## config.mk

```make
export PLATFORM = asap7
export DESIGN_NAME = synth_voice_mixer
export DESIGN_NICKNAME = d
export VERILOG_FILES = /design/src/rtl/synth_voice_mixer.sv
export SDC_FILE = /design/constraint.sdc
export NUM_CORES = 1
export LEC_CHECK = 0
export BUFFER_PORTS_ARGS = -buffer_cell BUFx2_ASAP7_75t_R
export CORE_UTILIZATION = 66
export CORNER = TC
export CTS_CLUSTER_DIAMETER = 25
export DETAILED_ROUTE_END_ITERATION = 10
export PLACE_DENSITY_LB_ADDON = 0.12
export SLEW_MARGIN = 20
export SYNTH_ARGS = -nofsm -noshare
export SYNTH_HDL_FRONTEND = slang
export SYNTH_SLANG_ARGS = --single-unit
export TNS_END_PERCENT = 30
```

## constraint.sdc

```tcl
# times in ps, capacitances in fF
create_clock -name clk -period 3350 [get_ports clk]
set_input_delay 167.5 -clock clk [delete_from_list [all_inputs] [get_ports clk]]
set_output_delay 167.5 -clock clk [all_outputs]
set_load 5 [all_outputs]
```

## src/rtl/synth_voice_mixer.sv

```systemverilog
// Purpose: mix NUM_VOICES gated, gain-scaled voices into one saturated mono sample (one MAC per cycle).
// Latency: NUM_VOICES+2 cycles from accept to the out_valid pulse; one frame per NUM_VOICES+2 cycles.
// Backpressure: in_ready is low while busy; frames offered then are dropped and flagged on overrun.
module synth_voice_mixer #(
  parameter int AUDIO_WIDTH = 32,
  parameter int NUM_VOICES  = 8,
  parameter int GAIN_WIDTH  = 8
) (
  input  logic                                  clk,
  input  logic                                  rst,
  input  logic [NUM_VOICES*AUDIO_WIDTH-1:0]     voices_in,
  input  logic [NUM_VOICES-1:0]                 note_on,
  input  logic [NUM_VOICES*GAIN_WIDTH-1:0]      gains_in,
  input  logic                                  in_valid,
  output logic                                  in_ready,
  output logic signed [AUDIO_WIDTH-1:0]         out_sample,
  output logic                                  out_valid,
  output logic [$clog2(NUM_VOICES+1)-1:0]       active_count,
  output logic                                  clip,
  output logic                                  overrun
);

  localparam int IDX_W  = (NUM_VOICES > 1) ? $clog2(NUM_VOICES) : 1;
  localparam int CNT_W  = $clog2(NUM_VOICES + 1);
  localparam int PROD_W = AUDIO_WIDTH + GAIN_WIDTH + 1;
  // Wide enough that NUM_VOICES full-scale products can never wrap.
  localparam int ACC_W  = AUDIO_WIDTH + GAIN_WIDTH + $clog2(NUM_VOICES) + 1;

  localparam logic [IDX_W-1:0] LAST_IDX = IDX_W'(NUM_VOICES - 1);
  localparam logic signed [ACC_W-1:0] SAT_MAX =
    {{(ACC_W-AUDIO_WIDTH+1){1'b0}}, {(AUDIO_WIDTH-1){1'b1}}};
  localparam logic signed [ACC_W-1:0] SAT_MIN =
    {{(ACC_W-AUDIO_WIDTH+1){1'b1}}, {(AUDIO_WIDTH-1){1'b0}}};

  typedef enum logic [1:0] {
    S_IDLE  = 2'd0,
    S_ACCUM = 2'd1,
    S_SAT   = 2'd2
  } state_t;

  state_t state, state_nxt;

  logic signed [AUDIO_WIDTH-1:0] voice_q [NUM_VOICES];
  logic        [GAIN_WIDTH-1:0]  gain_q  [NUM_VOICES];
  logic        [NUM_VOICES-1:0]  mask_q;
  logic        [IDX_W-1:0]       idx;
  logic signed [ACC_W-1:0]       acc;

  logic                          accept;
  logic signed [PROD_W-1:0]      voice_ext;
  logic signed [PROD_W-1:0]      gain_ext;
  logic signed [PROD_W-1:0]      prod;
  logic signed [PROD_W-1:0]      prod_sh;
  logic signed [ACC_W-1:0]       addend;
  logic signed [AUDIO_WIDTH-1:0] sat_val;
  logic                          sat_clip;

  function automatic logic [CNT_W-1:0] popcount(input logic [NUM_VOICES-1:0] m);
    logic [CNT_W-1:0] c;
    c = '0;
    for (int i = 0; i < NUM_VOICES; i++) begin
      c = c + CNT_W'(m[i]);
    end
    return c;
  endfunction

  assign in_ready = (state == S_IDLE);
  assign accept   = in_valid && in_ready;
  // Combinational so the flag lines up with the exact cycles a frame is refused.
  assign overrun  = in_valid && !in_ready;

  // Gain is unsigned Q1.(GAIN_WIDTH-1): zero-extend it, multiply signed, then an
  // arithmetic shift drops the fraction (floors toward negative infinity).
  assign voice_ext = PROD_W'(voice_q[idx]);
  assign gain_ext  = PROD_W'($signed({1'b0, gain_q[idx]}));
  assign prod      = voice_ext * gain_ext;
  assign prod_sh   = prod >>> (GAIN_WIDTH - 1);
  assign addend    = ACC_W'(prod_sh);

  // Clamp the accumulated sum into the output sample range and flag clipping.
  always_comb begin
    sat_val  = acc[AUDIO_WIDTH-1:0];
    sat_clip = 1'b0;
    if (acc > SAT_MAX) begin
      sat_val  = SAT_MAX[AUDIO_WIDTH-1:0];
      sat_clip = 1'b1;
    end else if (acc < SAT_MIN) begin
      sat_val  = SAT_MIN[AUDIO_WIDTH-1:0];
      sat_clip = 1'b1;
    end
  end

  // State register.
  always_ff @(posedge clk or negedge rst) begin
    if (!rst) begin
      state <= S_IDLE;
    end else begin
      state <= state_nxt;
    end
  end

  // Next-state logic: one pass over every voice slot, then a single saturate cycle.
  always_comb begin
    state_nxt = state;
    case (state)
      S_IDLE:  if (in_valid) state_nxt = S_ACCUM;
      S_ACCUM: if (idx == LAST_IDX) state_nxt = S_SAT;
      S_SAT:   state_nxt = S_IDLE;
      default: state_nxt = S_IDLE;
    endcase
  end

  // Frame capture, multiply-accumulate and result registers.
  always_ff @(posedge clk or negedge rst) begin
    if (!rst) begin
      for (int i = 0; i < NUM_VOICES; i++) begin
        voice_q[i] <= '0;
        gain_q[i]  <= '0;
      end
      mask_q       <= '0;
      idx          <= '0;
      acc          <= '0;
      out_sample   <= '0;
      out_valid    <= 1'b0;
      active_count <= '0;
      clip         <= 1'b0;
    end else begin
      out_valid <= 1'b0;
      if (accept) begin
        for (int i = 0; i < NUM_VOICES; i++) begin
          voice_q[i] <= voices_in[i*AUDIO_WIDTH +: AUDIO_WIDTH];
          gain_q[i]  <= gains_in[i*GAIN_WIDTH +: GAIN_WIDTH];
        end
        mask_q <= note_on;
        idx    <= '0;
        acc    <= '0;
      end
      if (state == S_ACCUM) begin
        if (mask_q[idx]) begin
          acc <= acc + addend;
        end
        if (idx != LAST_IDX) begin
          idx <= idx + IDX_W'(1);
        end
      end
      if (state == S_SAT) begin
        out_sample   <= sat_val;
        clip         <= sat_clip;
        active_count <= popcount(mask_q);
        out_valid    <= 1'b1;
      end
    end
  end

endmodule

```

==> flow_metrics.tcl, run 1 <==
set metrics [dict create \
    drtPass1Iterations 4 \
    rr_worst_depth 32 \
    worst-path-stages 32 \
    critPathCaptureType "flop" \
    vias 37501 \
    cts_buffer_depth 3 \
    fin_tns_setup_ps 0 \
    hold_viol 0 \
    ctsHoldBuffers 0 \
    cts_setup_buffers 0 \
    rsz0062_at_grt "no" \
    h-tree-depth 1 \
    avgViaCountPerCell 7.685 \
    dieWidth_um 29.75 \
    ant_nets 0 \
    min_path_type "reg -> reg" \
    netlist.area_leader.share_pct 30.95 \
    path_clk_slew_ps 17 \
    wire_per_inst_um 2.319 \
    path_buf_inv 6 \
    required_ps 3444 \
    dieHeight_um 29.75 \
    clk_latency_ps 104 \
    synth-warning-count 1 \
    synth_cell_types 47 \
    grt_pass1_vias 33675 \
    avgSynthCellArea_sq_um 0.1264 \
    cts_made_buffers 23 \
    port_buffers 370 \
    synth_seq_cells 415 \
    final_util_pct 73.03 \
    worstSetupPathType "reg -> reg" \
    cpPeakStageDelay_ps 92 \
    cp_max_fo 50 \
    synth_area_sq_um 508.3 \
    grt_pass1_wl_mm 17.59 \
    globalplace.congestion 0.6258 \
    final_cell_mix "INVx1, AO21x1, DFFASRHQNx1, TIEHIx1, AND2x2" \
    maxCapViolations 0 \
    max_freq_mhz 696.7 \
    holdWs_ps 57.66 \
    synth_top_cell_by_area "DFFASRHQNx1" \
    slowest_stage "FAx1" \
    dp_hpwl_mm 8.595 \
    skew_ps 12.83 \
    die_area_sq_um 885.2 \
    overflow 0 \
    synthArstFlopShare_pct 100.0 \
    tritoncts "built" \
    grtUsageTotal_pct 15.09 \
    num_antenna_cells 0 \
    synth_ff_type "DFFASRHQNx1" \
    stdcell_area_sq_um 557.1 \
    cp_data_arrival_time_ps 1529 \
    holdPathStages 1 \
    final_common_cell "INVx1" \
    initial_core_util_pct 66.63 \
    grt_max_degree 181 \
    ys_seq_area_share_pct 30.95 \
    worst_slew_pin_slew_ps 319.1 \
    setup_viol 0 \
    place_area_sq_um 544.9 \
    period_share_pct 42.85 \
    core.rowCount 102 \
    drive_gt1_share_pct 33.11 \
    syn_inst 4021 \
    period_minus_slack_ps 1435 \
    cts_root_buffer "BUFx8" \
    ys_top_cells_by_area "DFFASRHQNx1, AO21x1, FAx1, AND2x2, NAND2x1" \
    cts_resized 0 \
    status "completed" \
    start_kind "flop" \
    fp.coreArea_sq_um 762.9 \
    drt_iter0_drc 1247 \
    cts.sinks 415 \
    ioPinCount 371 \
    path_delay_family "compound AO/OA/AOI/OAI gates" \
    drv_slew 0 \
    timing.slew.headroom_pct 0.2685 \
    drt-total-wl_mm 11.32 \
    areaGrowthSynthToFinish_pct 9.600 \
    nets 5126 \
    drc 0 \
]
-- sequential cells by signal, summed over array words and instances (netlist names) --
signal / cells
active_count: 4
acc: 44
state: 2
out_sample: 32
gain_q: 64
out_valid: 1
mask_q: 8
voice_q: 256
idx: 3
clip: 1
-- synthesized netlist by cell type (4+ instances only) --
| cell | count |
|---|---|
| AND4x1 | 42 |
| OAI21x1 | 84 |
| OA22x2 | 9 |
| AO22x1 | 6 |
| AO33x2 | 7 |
| AOI22x1 | 5 |
| AOI211x1 | 13 |
| AO32x1 | 7 |
| NAND2x1 | 295 |
| XNOR2x2 | 132 |
| AND2x2 | 388 |
| AO221x1 | 9 |
| AOI21x1 | 57 |
| FAx1 | 186 |
| OA21x2 | 117 |
| AO211x2 | 26 |
| OA31x2 | 7 |
| OR4x1 | 27 |
| OR2x2 | 94 |
| AOI221x1 | 5 |
| MAJx2 | 85 |
| OR5x1 | 13 |
| AO31x2 | 6 |
| AO21x1 | 464 |
| AND5x1 | 8 |
| NAND3x1 | 13 |
| OA211x2 | 165 |
| OAI22x1 | 6 |
| BUFx2 | 234 |
| DFFASRHQNx1 | 415 |
| NOR3x1 | 8 |
| INVx1 | 549 |
| BUFx6f | 4 |
| NOR2x1 | 256 |
| BUFx3 | 10 |
| XOR2x2 | 47 |
| AND3x1 | 98 |
| OR3x1 | 113 |
-- logic make-up after synthesis --
group | share of synthesized area (%)
other | 0.008605
adder cells (fa/ha/maj) | 9.663
AND/OR/NAND/NOR | 23.97
AO/OA/AOI/OAI | 21.30
flip-flops | 30.95
XOR/XNOR | 5.716
buffers and inverters | 8.401
-- per-layer routing --
layer | track usage (%) | wire [um]
M2 | 36.84 | 3728
M3 | 30.17 | 5485
M4 | 4.308 | 1741
M5 | 2.993 | 359
M6 | 0 | 0
M7 | 0 | 0
-- area by class of cell --
cell class	count	area [sq um]
sequential	415	157.3
clock inverter	5	0.8311
tap	256	7.465
timing repair buffer	398	32.21
fill	4112	205.8
inverter	550	24.10
multi-input combinational	2806	308.3
tie	415	18.15
clock buffer	35	8.777
-- through the flow --
stage,setup slack (ps),instances
after floorplan,2054,4435
final,1915,4880
after global placement,1956,4834
after detailed placement,1934,4834
after global routing,1878,4880
after CTS,1929,4874
-- path summary, 6_finish.rpt --
| check | to | slack (ps) | startpoint |
|---|---|---|---|
| worst max-delay path | acc[43]$_DFF_PN0_ | 1915 | idx[2]$_DFF_PN0_ |
| min in group asynchronous | gain_q[48]$_DFFE_PN0P_ | 60 | rst |
| worst min register to register | clip$_DFFE_PN0P_ | 58 | clip$_DFFE_PN0P_ |
| max in group asynchronous | acc[2]$_DFF_PN0_ | 3010 | rst |
| worst min-delay path | clip$_DFFE_PN0P_ | 58 | clip$_DFFE_PN0P_ |
| worst max register to register | acc[43]$_DFF_PN0_ | 1915 | idx[2]$_DFF_PN0_ |
Power of run 1 is not shown: default switching activity piles up to over one toggle a cycle in this logic, so the estimate is an artifact.
==> run 2, diff against run 1 <==
--- a/config.mk
+++ b/config.mk
@@ -5,8 +5,9 @@
 export SDC_FILE = /design/constraint.sdc
 export NUM_CORES = 1
 export LEC_CHECK = 0
+export ABC_AREA = 1
 export BUFFER_PORTS_ARGS = -buffer_cell BUFx2_ASAP7_75t_R
-export CORE_UTILIZATION = 66
+export CORE_UTILIZATION = 61
 export CORNER = TC
 export CTS_CLUSTER_DIAMETER = 25
 export DETAILED_ROUTE_END_ITERATION = 10
==> constraint.sdc (replaced) <==
# times in ps, capacitances in fF
create_clock -name clk -period 1360 [get_ports clk]
set_input_delay 68 -clock clk [delete_from_list [all_inputs] [get_ports clk]]
set_output_delay 68 -clock clk [all_outputs]
set_load 5 [all_outputs]
==> run 2 against run 1 <==
The flow now finishes with violations (max-slew violations). Worst hold slack got worse by 52 ps. Cell count is 14% higher. First-iteration DRC count down 18%. Clock-buffer cell count up 1. Setup slack got worse by 1900 ps. Via count up 4.8%. Sequential share of layout area is 2.0 points lower. Non-clock buffer count is 621 higher. Cell area up 7.6%. Register-to-register slack worse by 1900 ps. Largest cell class unchanged.
==> flow_metrics.tcl, run 2 <==
set metrics [dict create \
    ys_seq_area_share_pct 31.29 \
    critPathCaptureType "flop" \
    start_kind "flop" \
    maxCapViolations 0 \
    regMostFlops "voice_q" \
    synth_area_sq_um 502.8 \
    avgViaCountPerCell 7.061 \
    die_area_sq_um 943.1 \
    crit_start "idx[1]$_DFF_PN0_" \
    synthArstFlopShare_pct 100.0 \
    synth-warning-count 1 \
    holdPathStages 3 \
    setup_viol 0 \
    path_delay_family "buffers and inverters" \
    path_buf_inv 8 \
    hp-start "note_on[1]" \
    timing.slew.headroom_pct -26.79 \
    cts.sinks 415 \
    synth_cell_types 43 \
    wl_m3_mm 6.187 \
    final_cell_mix "BUFx2, NOR2x1, AO21x1" \
    drt_iter0_drc 1027 \
    synth_top_cell_by_area "DFFASRHQNx1" \
    synth_seq_cells 415 \
    required_ps 1443 \
    grt_pass1_vias 36824 \
    dr_wl_m4_mm 1.796 \
    min_path_type "in -> reg" \
    worst-path-stages 34 \
    port_buffers 370 \
    holdPathEnd "mask_q[1]$_DFFE_PN0P_" \
    initial_core_util_pct 61.27 \
    tritoncts "built" \
    drc 0 \
    cp_data_arrival_time_ps 1396 \
    cts_buffer_depth 3 \
    dp_hpwl_mm 8.824 \
    grtUsageTotal_pct 15.64 \
    h-tree-depth 1 \
    cts_root_buffer "BUFx8" \
    core.rowCount 106 \
    reg2reg_from "idx[1]$_DFF_PN0_" \
    period_share_pct 96.56 \
    syn_inst 4041 \
    num_antenna_cells 0 \
    worstSetupPathType "reg -> reg" \
    final_common_cell "BUFx2" \
    hold_viol 0 \
    vias 39307 \
    cp_max_fo 87 \
    status "finished with violations" \
    netlist.area_leader.share_pct 31.29 \
    max_freq_mhz 761.5 \
    dieHeight_um 30.71 \
    drt-total-wl_mm 12.26 \
    grt_max_degree 150 \
    skew_ps 17.32 \
    regArea_sq_um 157.3 \
    cpPeakStageDelay_ps 80 \
    drive_gt1_share_pct 27.71 \
    wire_per_inst_um 2.202 \
    m2Wirelength_mm 3.951 \
    ioPinCount 371 \
    path_clk_slew_ps 19 \
    worst_slew_pin_slew_ps 405.7 \
    synth_ff_type "DFFASRHQNx1" \
    fin_tns_setup_ps 0 \
    period_minus_slack_ps 1313 \
    avgSynthCellArea_sq_um 0.1244 \
    rr_worst_depth 34 \
    multi_input_area_sq_um 302.3 \
    ant_nets 0 \
    drtPass1Iterations 4 \
    grt_pass1_wl_mm 19.13 \
    areaGrowthSynthToFinish_pct 19.19 \
    dieWidth_um 30.71 \
    ys_top_cells_by_area "DFFASRHQNx1, NOR2x1, AO21x1, FAx1, INVx1" \
    fillerInstances 4209 \
    fp.coreArea_sq_um 820.7 \
    overflow 0 \
    violations "max-slew violations" \
    clk_latency_ps 109 \
    r2r_slack_ps 47 \
    largest_reg_flops 256 \
    yosysMostFrequentCell "NOR2x1" \
    synth_common_cells "NOR2x1, AO21x1, INVx1" \
    nets 5802 \
    r2r_end "acc[43]$_DFF_PN0_" \
    slowest_stage "OAI21x1" \
    cts_made_buffers 24 \
    rsz0062_at_grt "no" \
    top_regs "voice_q: 256 flops, gain_q: 64 flops, acc: 44 flops" \
    drv_slew 115 \
    cts_resized 0 \
    globalplace.congestion 0.6236 \
]
[run 2: changes by cell type after synthesis, sizes merged, moves of 97 or more]
cell	change
NOR2	+509
AO21	+205
AND2	-204
OA211	-165
AOI21	+154
XNOR2	-115
OR3	-102
OAI21	+97
[run 2: final cells by class]
| cell class | instances | area share [%] |
|---|---|---|
| clock inverter | 6 | 0.2530 |
| sequential | 415 | 26.25 |
| tie | 415 | 3.029 |
| inverter | 578 | 4.245 |
| multi-input combinational | 2832 | 50.45 |
| clock buffer | 36 | 1.508 |
| timing repair buffer | 1019 | 12.98 |
| tap | 266 | 1.294 |
[run 2: routing by layer]
layer  track usage (%)  part of all wire (%)  vias up
M1                   -                     -    14485
M2               36.70                    32    21406
M3               32.65                    50     3117
M4               4.669                    15      297
M5               2.535                   2.7        2
M6                   0                     0        0
M7                   0                     0        -
[run 2: metrics by stage]
step	cell area (sq um)	utilization, %	setup WS [ps]	cells	hold slack, ps
floorplan	520.9	-	285.2	4455	46.84
global placement	542.3	66.08	98.10	4910	58.04
detailed placement	543.1	66.19	78.29	4912	58.66
CTS	595.5	72.57	77.92	5528	0.1169
global route	599.3	73.03	1.590	5567	-0.1847
finish	599.3	73.03	46.81	5567	5.206
[run 2: cells by family (layout without fill, tap and decap cells)]
kind of cell	Yosys count	after routing	synth area share, %
other	1	415	0.008699
xor gates and xnor gates	144	144	4.599
buffers and inverters	793	1639	8.583
adders and majority gates	195	195	7.785
and+or+nand+nor	1296	1296	23.53
AOI/OAI and AO/OA	1197	1197	24.21
DFF	415	415	31.29
[run 2: tightest hold or removal path, stage by stage]
cell    delay, ps
BUFx2          16
BUFx2          19
AO21x1         20
[run 2: worst max path at each step]
stage	endpoint	slack [ps]
final	acc[43]$_DFF_PN0_	47
after global placement	acc[40]$_DFF_PN0_	98
after detailed placement	acc[40]$_DFF_PN0_	78
after global routing	acc[40]$_DFF_PN0_	2
after CTS	acc[40]$_DFF_PN0_	78
after floorplan	acc[40]$_DFF_PN0_	285
[run 2: what timing repair did]
| item | 4_1_cts | 5_1_grt |
|---|---|---|
| setup buffers | 0 | 6 |
| setup endpoints to repair | 0 | 1 |
| hold buffers | 574 | 31 |
| hold endpoints to repair | 373 | 31 |
Power of run 2 is left out for the same reason.
==> run 3, diff against run 2 <==
--- a/config.mk
+++ b/config.mk
@@ -7,7 +7,7 @@
 export LEC_CHECK = 0
 export ABC_AREA = 1
 export BUFFER_PORTS_ARGS = -buffer_cell BUFx2_ASAP7_75t_R
-export CORE_UTILIZATION = 61
+export CORE_UTILIZATION = 60
 export CORNER = TC
 export CTS_CLUSTER_DIAMETER = 25
 export DETAILED_ROUTE_END_ITERATION = 10
==> run 3 against run 2 <==
The run still ends with max-slew violations unresolved. Clock skew down 2.0 ps. Fmax down 1.1%. First-iteration DRC count up 0.29%. Routed wire length up 0.14%. Global-route usage down 0.46 points. Setup slack worse by 15 ps. Non-clock buffer count down 7. Critical path depth unchanged. Via count up 0.69%. Register-to-register slack worse by 15 ps. Worst hold slack worse by 1.8 ps.
==> flow_metrics.tcl, run 3 (synthesized netlist as in run 2, its figures left out) <==
set metrics [dict create \
    worst_slack_ps 31.97 \
    drt-total-wl_mm 12.28 \
    cts_buffer_depth 3 \
    worstSetupPathType "reg -> reg" \
    initial_core_util_pct 60.81 \
    cp_data_arrival_time_ps 1405 \
    drc 0 \
    dp_slack_ps 107.3 \
    cts_setup_buffers 0 \
    grtUsageTotal_pct 15.18 \
    dp_hpwl_mm 8.906 \
    h-tree-depth 1 \
    setup_viol 0 \
    grt_pass1_wl_mm 19.11 \
    largest_reg_flops 256 \
    crit_path_end "acc[40]$_DFF_PN0_" \
    period_share_pct 97.65 \
    reg2reg_from "idx[1]$_DFF_PN0_" \
    overflow 0 \
    rr_worst_depth 34 \
    maxCapViolations 0 \
    tritoncts "built" \
    num_antenna_cells 0 \
    die_area_sq_um 957.8 \
    skew_ps 15.32 \
    grt_pass1_vias 36424 \
    final_cell_mix "BUFx2, NOR2x1, AO21x1" \
    rsz0062_at_grt "no" \
    start_kind "flop" \
    final_common_cell "BUFx2" \
    worst_slew_pin_slew_ps 367.7 \
    top_regs "voice_q: 256 flops, gain_q: 64 flops, acc: 44 flops" \
    fp.coreArea_sq_um 826.8 \
    dieWidth_um 30.95 \
    cts_resized 0 \
    ant_nets 0 \
    fin_tns_setup_ps 0 \
    place_inst 4912 \
    required_ps 1437 \
    drtPass1Iterations 5 \
    clk_latency_ps 107 \
    stdcell_count 5560 \
    globalplace.congestion 0.6248 \
    port_buffers 370 \
    cts_root_buffer "BUFx8" \
    dieHeight_um 30.95 \
    r2r_end "acc[40]$_DFF_PN0_" \
    drive_gt1_share_pct 27.62 \
    max_freq_mhz 753.0 \
    min_path_type "in -> async" \
    wire_per_inst_um 2.208 \
    crit_path_frequent_cell "NOR2x1" \
    core.rowCount 106 \
    grt_max_degree 192 \
    slowest_stage "OAI21x1" \
    timing.slew.headroom_pct -14.92 \
    hold_viol 0 \
    critPathCaptureType "flop" \
    drv_slew 48 \
    path_clk_slew_ps 25 \
    nets 5795 \
    avgViaCountPerCell 7.119 \
    drt_iter0_drc 1030 \
    cts.sinks 415 \
    ioPinCount 371 \
    cts_made_buffers 24 \
    cpPeakStageDelay_ps 98 \
    status "finished with violations" \
    r2r_slack_ps 32 \
    regMostFlops "voice_q" \
    vias 39580 \
    violations "max-slew violations" \
    cp_max_fo 143 \
    areaGrowthSynthToFinish_pct 19.03 \
    crit_start "idx[1]$_DFF_PN0_" \
    period_minus_slack_ps 1328 \
]
run 3: changes by cell type in the layout (fill, tap and decap cells not counted), moves of 2 or more:
cell | previous run | this run
BUFx6f | 11 | 8
BUFx3 | 23 | 25
BUFx2 | 978 | 972
BUFx24 | 4 | 6
BUFx8 | 9 | 7
run 3: routing by layer:
| layer | wire length (um) | share of wire [%] | vias to the layer above | track usage, % |
|---|---|---|---|---|
| M1 | - | - | 14470 | - |
| M7 | 2 | 0.016 | - | 0 |
| M5 | 349 | 2.8 | 4 | 2.573 |
| M4 | 1708 | 14 | 305 | 4.369 |
| M3 | 6204 | 51 | 3167 | 31.84 |
| M6 | 0 | 0 | 2 | 0 |
| M2 | 4013 | 33 | 21632 | 35.45 |
run 3: repair_timing:
| action | CTS | global route |
|---|---|---|
| hold buffers | 578 | 20 |
| hold endpoints to repair | 365 | 32 |
| endpoints found under the setup margin | 0 | 0 |
run 3: cell type report:
type / instances / area (sq um)
multi-input combinational: 2832 / 302.3
fill: 4085 / 228.3
sequential: 415 / 157.3
timing repair buffer: 1012 / 77.67
inverter: 578 / 25.44
tie: 415 / 18.15
clock buffer: 35 / 8.763
tap: 266 / 7.757
clock inverter: 7 / 1.108
run 3: worst min path at each step:
| stage | startpoint | to | cells past startpoint |
|---|---|---|---|
| 3_3_place_gp | active_count[1]$_DFFE_PN0P_ | active_count[1]$_DFFE_PN0P_ | 1 |
| 4_1_cts | voices_in[216] | voice_q[56]$_DFFE_PN0P_ | 3 |
| 6_report | rst | gain_q[62]$_DFFE_PN0P_ | 4 |
| 5_1_grt | voices_in[170] | voice_q[74]$_DFFE_PN0P_ | 3 |
| 3_5_place_dp | active_count[1]$_DFFE_PN0P_ | active_count[1]$_DFFE_PN0P_ | 1 |
| 2_1_floorplan | rst | acc[0]$_DFF_PN0_ | 0 |
run 3: worst max-delay path: cells and delay by family (launching register included):
| kind | cells | cell delay, ps |
|---|---|---|
| adders and majority gates | 4 | 231 |
| and+or+nand+nor | 13 | 306 |
| DFF | 1 | 77 |
| buffers and inverters | 6 | 219 |
| AOI/OAI and AO/OA | 11 | 356 |
run 3: metrics by stage:
stage	hold slack (ps)	instance area (sq um)	util [%]
4_1_cts	0.004177	594.2	71.86
5_1_grt	0.008021	598.5	72.39
2_1_floorplan	46.84	520.9	-
3_5_place_dp	57.95	542.2	65.57
3_3_place_gp	57.11	542.2	65.57
6_report	3.394	598.5	72.39
Power of run 3 is left out for the same reason.
